File: src/rtl/ssd_pkg.sv
// Shared types and constants for the multi-channel seven-segment controller:
// FSM state enum, active-low segment patterns and the BCD width helper.
package ssd_pkg;

  typedef enum logic [1:0] {
    LOAD,
    SHIFT,
    WRITE
  } state_e;

  localparam logic [6:0] SEG_0     = 7'h40;
  localparam logic [6:0] SEG_1     = 7'h79;
  localparam logic [6:0] SEG_2     = 7'h24;
  localparam logic [6:0] SEG_3     = 7'h30;
  localparam logic [6:0] SEG_4     = 7'h19;
  localparam logic [6:0] SEG_5     = 7'h12;
  localparam logic [6:0] SEG_6     = 7'h02;
  localparam logic [6:0] SEG_7     = 7'h78;
  localparam logic [6:0] SEG_8     = 7'h00;
  localparam logic [6:0] SEG_9     = 7'h10;
  localparam logic [6:0] SEG_DASH  = 7'h3F;
  localparam logic [6:0] SEG_BLANK = 7'h7F;

  // One nibble per 3 binary bits always covers 2^w-1.
  function automatic int bcd_width(input int w);
    return 4 * ((w + 2) / 3);
  endfunction

endpackage

File: src/rtl/bin2bcd_seq.sv
// Sequential double-dabble converter: load latches din and clears BCD,
// each step does add-3 then shift. Ports: clk, rst, load, step, din, bcd,
// done (high on the step that completes the conversion).
module bin2bcd_seq
  import ssd_pkg::*;
#(
  parameter int IN_WIDTH = 6,
  localparam int BCDW = bcd_width(IN_WIDTH)
) (
  input  logic                clk,
  input  logic                rst,
  input  logic                load,
  input  logic                step,
  input  logic [IN_WIDTH-1:0] din,
  output logic [BCDW-1:0]     bcd,
  output logic                done
);

  localparam int CW = $clog2(IN_WIDTH + 1);

  logic [IN_WIDTH-1:0] shreg_q, shreg_d;
  logic [BCDW-1:0]     bcd_q, bcd_d, adj;
  logic [CW-1:0]       cnt_q, cnt_d;

  always_ff @(posedge clk) begin
    if (rst) begin
      shreg_q <= '0;
      bcd_q   <= '0;
      cnt_q   <= '0;
    end else begin
      shreg_q <= shreg_d;
      bcd_q   <= bcd_d;
      cnt_q   <= cnt_d;
    end
  end

  always_comb begin
    adj = bcd_q;
    for (int i = 0; i < BCDW / 4; i++) begin
      if (bcd_q[i*4 +: 4] >= 4'd5)
        adj[i*4 +: 4] = bcd_q[i*4 +: 4] + 4'd3;
    end
  end

  always_comb begin
    shreg_d = shreg_q;
    bcd_d   = bcd_q;
    cnt_d   = cnt_q;
    if (load) begin
      shreg_d = din;
      bcd_d   = '0;
      cnt_d   = '0;
    end else if (step) begin
      bcd_d   = {adj[BCDW-2:0], shreg_q[IN_WIDTH-1]};
      shreg_d = shreg_q << 1;
      cnt_d   = cnt_q + 1'b1;
    end
  end

  assign bcd  = bcd_q;
  assign done = step && (cnt_q == CW'(IN_WIDTH - 1));

endmodule

File: src/rtl/multi_ssd.sv
// Round-robin multi-channel seven-segment controller: converts each channel
// to BCD, encodes DIGITS active-low digits into the registered hex bus and
// pulses frame after the last channel. Ports: clk, rst, en, in, hex, frame.
// Optional macro SSD_OVF_DASH_EN: out-of-range values show dashes.
module multi_ssd
  import ssd_pkg::*;
#(
  parameter int NUM_CH   = 2,
  parameter int IN_WIDTH = 6,
  parameter int DIGITS   = 2
) (
  input  logic                         clk,
  input  logic                         rst,
  input  logic                         en,
  input  logic [NUM_CH*IN_WIDTH-1:0]   in,
  output logic [NUM_CH*DIGITS*7-1:0]   hex,
  output logic                         frame
);

  localparam int BCDW = bcd_width(IN_WIDTH);
  localparam int PW   = (BCDW > DIGITS * 4) ? BCDW : DIGITS * 4;
  localparam int CHW  = (NUM_CH > 1) ? $clog2(NUM_CH) : 1;
  localparam int HW   = NUM_CH * DIGITS * 7;

  state_e           state_q, state_d;
  logic [CHW-1:0]   ch_q, ch_d;
  logic [HW-1:0]    hex_q, hex_d;
  logic             frame_q, frame_d;
  logic             load, step, wr, done, ovf;
  logic [IN_WIDTH-1:0] sel;
  logic [BCDW-1:0]  bcd;
  logic [PW-1:0]    pad;

  function automatic logic [6:0] seg_enc(input logic [3:0] n);
    case (n)
      4'd0:    return SEG_0;
      4'd1:    return SEG_1;
      4'd2:    return SEG_2;
      4'd3:    return SEG_3;
      4'd4:    return SEG_4;
      4'd5:    return SEG_5;
      4'd6:    return SEG_6;
      4'd7:    return SEG_7;
      4'd8:    return SEG_8;
      4'd9:    return SEG_9;
      default: return SEG_BLANK;
    endcase
  endfunction

  always_comb begin
    sel = '0;
    for (int c = 0; c < NUM_CH; c++) begin
      if (CHW'(c) == ch_q)
        sel = in[c*IN_WIDTH +: IN_WIDTH];
    end
  end

  bin2bcd_seq #(
    .IN_WIDTH(IN_WIDTH)
  ) u_b2b (
    .clk  (clk),
    .rst  (rst),
    .load (load),
    .step (step),
    .din  (sel),
    .bcd  (bcd),
    .done (done)
  );

  always_ff @(posedge clk) begin
    if (rst) begin
      state_q <= LOAD;
      ch_q    <= '0;
      hex_q   <= {(NUM_CH*DIGITS){SEG_BLANK}};
      frame_q <= 1'b0;
    end else begin
      state_q <= state_d;
      ch_q    <= ch_d;
      hex_q   <= hex_d;
      frame_q <= frame_d;
    end
  end

  always_comb begin
    state_d = state_q;
    ch_d    = ch_q;
    if (en) begin
      unique case (state_q)
        LOAD:  state_d = SHIFT;
        SHIFT: if (done) state_d = WRITE;
        WRITE: begin
          state_d = LOAD;
          ch_d = (ch_q == CHW'(NUM_CH - 1)) ? '0 : ch_q + 1'b1;
        end
        default: state_d = LOAD;
      endcase
    end
  end

  always_comb begin
    load    = en && (state_q == LOAD);
    step    = en && (state_q == SHIFT);
    wr      = en && (state_q == WRITE);
    // frame is recomputed every clock so it never stretches while en=0
    frame_d = wr && (ch_q == CHW'(NUM_CH - 1));
    pad     = PW'(bcd);
`ifdef SSD_OVF_DASH_EN
    ovf     = |(pad >> (DIGITS * 4));
`else
    ovf     = 1'b0;
`endif
    hex_d   = hex_q;
    if (wr) begin
      for (int c = 0; c < NUM_CH; c++) begin
        for (int d = 0; d < DIGITS; d++) begin
          if (CHW'(c) == ch_q)
            hex_d[(c*DIGITS+d)*7 +: 7] =
              ovf ? SEG_DASH : seg_enc(pad[d*4 +: 4]);
        end
      end
    end
  end

  assign hex   = hex_q;
  assign frame = frame_q;

endmodule
File: config.mk
export PLATFORM = asap7
export DESIGN_NAME = multi_ssd
export DESIGN_NICKNAME = d
export VERILOG_FILES = /design/src/rtl/ssd_pkg.sv /design/src/rtl/bin2bcd_seq.sv /design/src/rtl/multi_ssd.sv
export SDC_FILE = /design/constraint.sdc
export NUM_CORES = 1
export LEC_CHECK = 0
export BUFFER_PORTS_ARGS = -buffer_cell BUFx4_ASAP7_75t_R
export CAP_MARGIN = 30
export CORE_MARGIN = 2
export CORE_UTILIZATION = 55
export CORNER = WC
export CTS_CLUSTER_SIZE = 20
export DETAILED_ROUTE_END_ITERATION = 8
export HOLD_SLACK_MARGIN = 15.0
export PLACE_DENSITY = 0.75
export SLEW_MARGIN = 20
export SYNTH_ARGS = -nofsm -noshare
export SYNTH_HDL_FRONTEND = slang
export SYNTH_HIERARCHICAL = 1
export SYNTH_MINIMUM_KEEP_SIZE = 0
export SYNTH_SLANG_ARGS = --single-unit
File: constraint.sdc
# times in ps, capacitances in fF
create_clock -name clk -period 520 [get_ports clk]
set_clock_uncertainty 5 [all_clocks]
set_input_delay 52 -clock clk [delete_from_list [all_inputs] [get_ports clk]]
set_output_delay 52 -clock clk [all_outputs]
set_load 5 [all_outputs]
==> impl_metrics.env <==
export IMPL_path_cells="INVx1 > AND3x1 > BUFx2 > NAND2x1 > OA211x2 > AOI21x1 > NOR2x1"
export IMPL_finalNonFillerCells=413
export IMPL_m3_length_um=335
export IMPL_dp_cells=401
export IMPL_dr_first_iter_drc_count=109
export IMPL_num_vias=2661
export IMPL_peakVddDrop_mv=1.87
export IMPL_clock_latency_ps=87
export IMPL_path_delay_family="flip-flops"
export IMPL_io_pins=44
export IMPL_ant_nets=0
export IMPL_layout_commonest_cell="INVx1"
export IMPL_p_leak_uw=0.587
export IMPL_hp_class="in -> reg"
export IMPL_worstPathArrival_ps=507
export IMPL_initial_core_util=0.581
export IMPL_die_w_um=12.5
export IMPL_final_cell_mix="54 x INVx1, 49 x DFFHQNx1, 43 x BUFx4"
export IMPL_fmax_mhz=2350
export IMPL_power_total_uw=177
export IMPL_switching_share=0.223
export IMPL_grt_pass1_vias=2405
export IMPL_m4WireLength_um=58
export IMPL_synth_top_area_frac=0.360
export IMPL_htreeDepth=2
export IMPL_clock_sinks=49
export IMPL_path_class="reg -> reg"
export IMPL_avgSynthCellArea_um2=0.124
export IMPL_die_h_um=12.5
export IMPL_worst_setup_path_start_kind="register"
export IMPL_clk_path_buf_depth=2
export IMPL_fin_setup_tns_ps=0
export IMPL_clk_pin_slew_worst_paths_ps=72
export IMPL_p_comb_frac=0.102
export IMPL_wl_m2_um=277
export IMPL_yosysWarningCount=33
export IMPL_place_hpwl_um=518
export IMPL_ys_seq_elements=49
export IMPL_die_area_um2=156
export IMPL_grt_pass1_wl_um=1120
export IMPL_rsz0062_at_grt="no"
export IMPL_cts_tree="built"
export IMPL_relSlewSlack=0.480
export IMPL_cts_root_buf="BUFx2"
export IMPL_place_ws_ps=104
export IMPL_synth_area_top_cells="DFFHQNx1 36%, INVx1 6.0%, AO21x1 4.9%, NAND2x1 4.9%, AOI22x1 4.8%"
export IMPL_finalNetCount=367
export IMPL_syn_area_um2=39.7
export IMPL_status="completed"
export IMPL_place_gp_congestion=0.552
export IMPL_grtUsageTotal=0.0551
export IMPL_post_route_drc_count=0
export IMPL_nFillCells=373
export IMPL_final_core_util=0.653
export IMPL_grt_overflow=0
export IMPL_p_seq_frac=0.510
export IMPL_yosysSeqAreaShare=0.360
export IMPL_finalSetupViolCount=0
export IMPL_grt_max_degree=20
export IMPL_synth_top_area_cell="DFFHQNx1"
export IMPL_power_switching_uw=39.4
export IMPL_syn_inst=320
export IMPL_crit_path_top_delay_cell="DFFHQNx1"
export IMPL_tightest_slew_ps=166
export IMPL_drive_gt1_frac=0.348
export IMPL_clkPwrFrac=0.388
export IMPL_report_final_slew_viol_count=0
export IMPL_postRouteWirelength_um=694
export IMPL_crit_buf_inv=2
export IMPL_period_needed_ps=426
export IMPL_final_period_utilization=0.818
export IMPL_path_max_fanout=14
export IMPL_postCtsSetupRepairBufs=0
export IMPL_max_cap_viol_count=0
export IMPL_antenna_cells=0
export IMPL_power_density_nw_per_um2=3970
export IMPL_portBuffers=43
export IMPL_rows=30
export IMPL_crit_required_ps=601
export IMPL_synth_fp_nets=335
export IMPL_drtPass1Iterations=4
export IMPL_worst_slack_ps=94.4
export IMPL_endpoint_kind="register"
export IMPL_numCtsBuffers=5
export IMPL_syn2layout_area_growth_pct=12.3
export IMPL_final_hold_violation_count=0
export IMPL_drt_vias_per_instance=6.44
export IMPL_wl_per_cell_um=1.68
export IMPL_ys_types=37
export IMPL_coreArea_um2=68.2
export IMPL_p_int_uw=137
export IMPL_slowest_delay_ps=126
[metal layers]
metal | vias up | GRT usage | share of wire
M5 | 0 | 0.0205 | 0.032
M3 | 120 | 0.108 | 0.48
M7 | - | 0 | 0
M6 | 0 | 0 | 0
M4 | 27 | 0.0182 | 0.084
M1 | 1110 | - | -
M2 | 1404 | 0.121 | 0.40
[power groups by stage]
stage	Combinational, uW	Clock, uW	Sequential [uW]
2_1_floorplan	16.9	0	93.5
3_3_place_gp	17.4	0	93.6
3_5_place_dp	17.6	0	93.6
4_1_cts	17.8	68.7	90.0
5_1_grt	18.8	71.4	90.2
6_report	18.0	68.5	90.0
[path summary, 6_finish.rpt]
path / cells past startpoint / endpoint / slack [ps] / startpoint
worst max-delay path: 7 / u_b2b/shreg_q[1] / 94 / state_q[0]
worst min-delay path: 4 / u_b2b/shreg_q[4] / 21 / in[10]
worst max register to register: 7 / u_b2b/shreg_q[1] / 94 / state_q[0]
worst min register to register: 1 / hex[18] / 70 / hex[18]
[stage by stage]
step / area (um^2) / hold slack, ps
4_1_cts: 44.4 / 18.0
3_5_place_dp: 42.9 / 72.6
3_3_place_gp: 42.9 / 72.2
6_report: 44.5 / 20.5
2_1_floorplan: 39.7 / 69.6
5_1_grt: 44.5 / 15.3
[registers in the layout, summed over array words and instances (netlist names)]
register and cells:
ch_q 1, frame 1, hex 28, state_q 2
u_b2b/bcd 8, u_b2b/cnt_q 3, u_b2b/shreg_q 6
[Yosys cell counts (all sizes together)]
master  count
NOR2       14
XNOR2       1
OR5         2
NOR3        3
AND4        4
OAI21       8
AND2       18
AOI211      1
OAI22       1
OR3        13
AO32        2
BUF        25
XOR2        1
AO22        3
AND3       13
AOI22      13
AO221       1
NAND2      23
INV        59
AO21       22
AOI21       9
OA211      16
OA21       15
OR2         4
DFFHQN     49
[area by class of cell]
type	count	area, um^2	share of cell area
well taps	60	1.75	0.0393
repair buffers	50	4.90	0.110
clock buffers	8	1.31	0.0295
flip-flops and latches	49	14.3	0.321
multi-input cells	187	19.6	0.440
inverters	59	2.70	0.0606
[cells by family after synthesis]
| family | Yosys count | synth area share |
|---|---|---|
| buffers and inverters | 84 | 0.146 |
| AOI/OAI and AO/OA | 91 | 0.260 |
| xor gates and xnor gates | 2 | 0.00846 |
| DFF | 49 | 0.360 |
| and+or+nand+nor | 94 | 0.226 |
[worst register-to-register path, stage by stage (launching register included)]
cell	delay (ps)
DFFHQNx1	126
INVx1	34
AND3x1	66
BUFx2	75
NAND2x1	23
OA211x2	58
AOI21x1	22
NOR2x1	17
[what timing repair did]
action,4_1_cts,5_1_grt
hold buffers,2,2
endpoints found under the hold margin,9,2
resized for setup,0,0
Note: power is estimated with default switching activity, not from simulation.
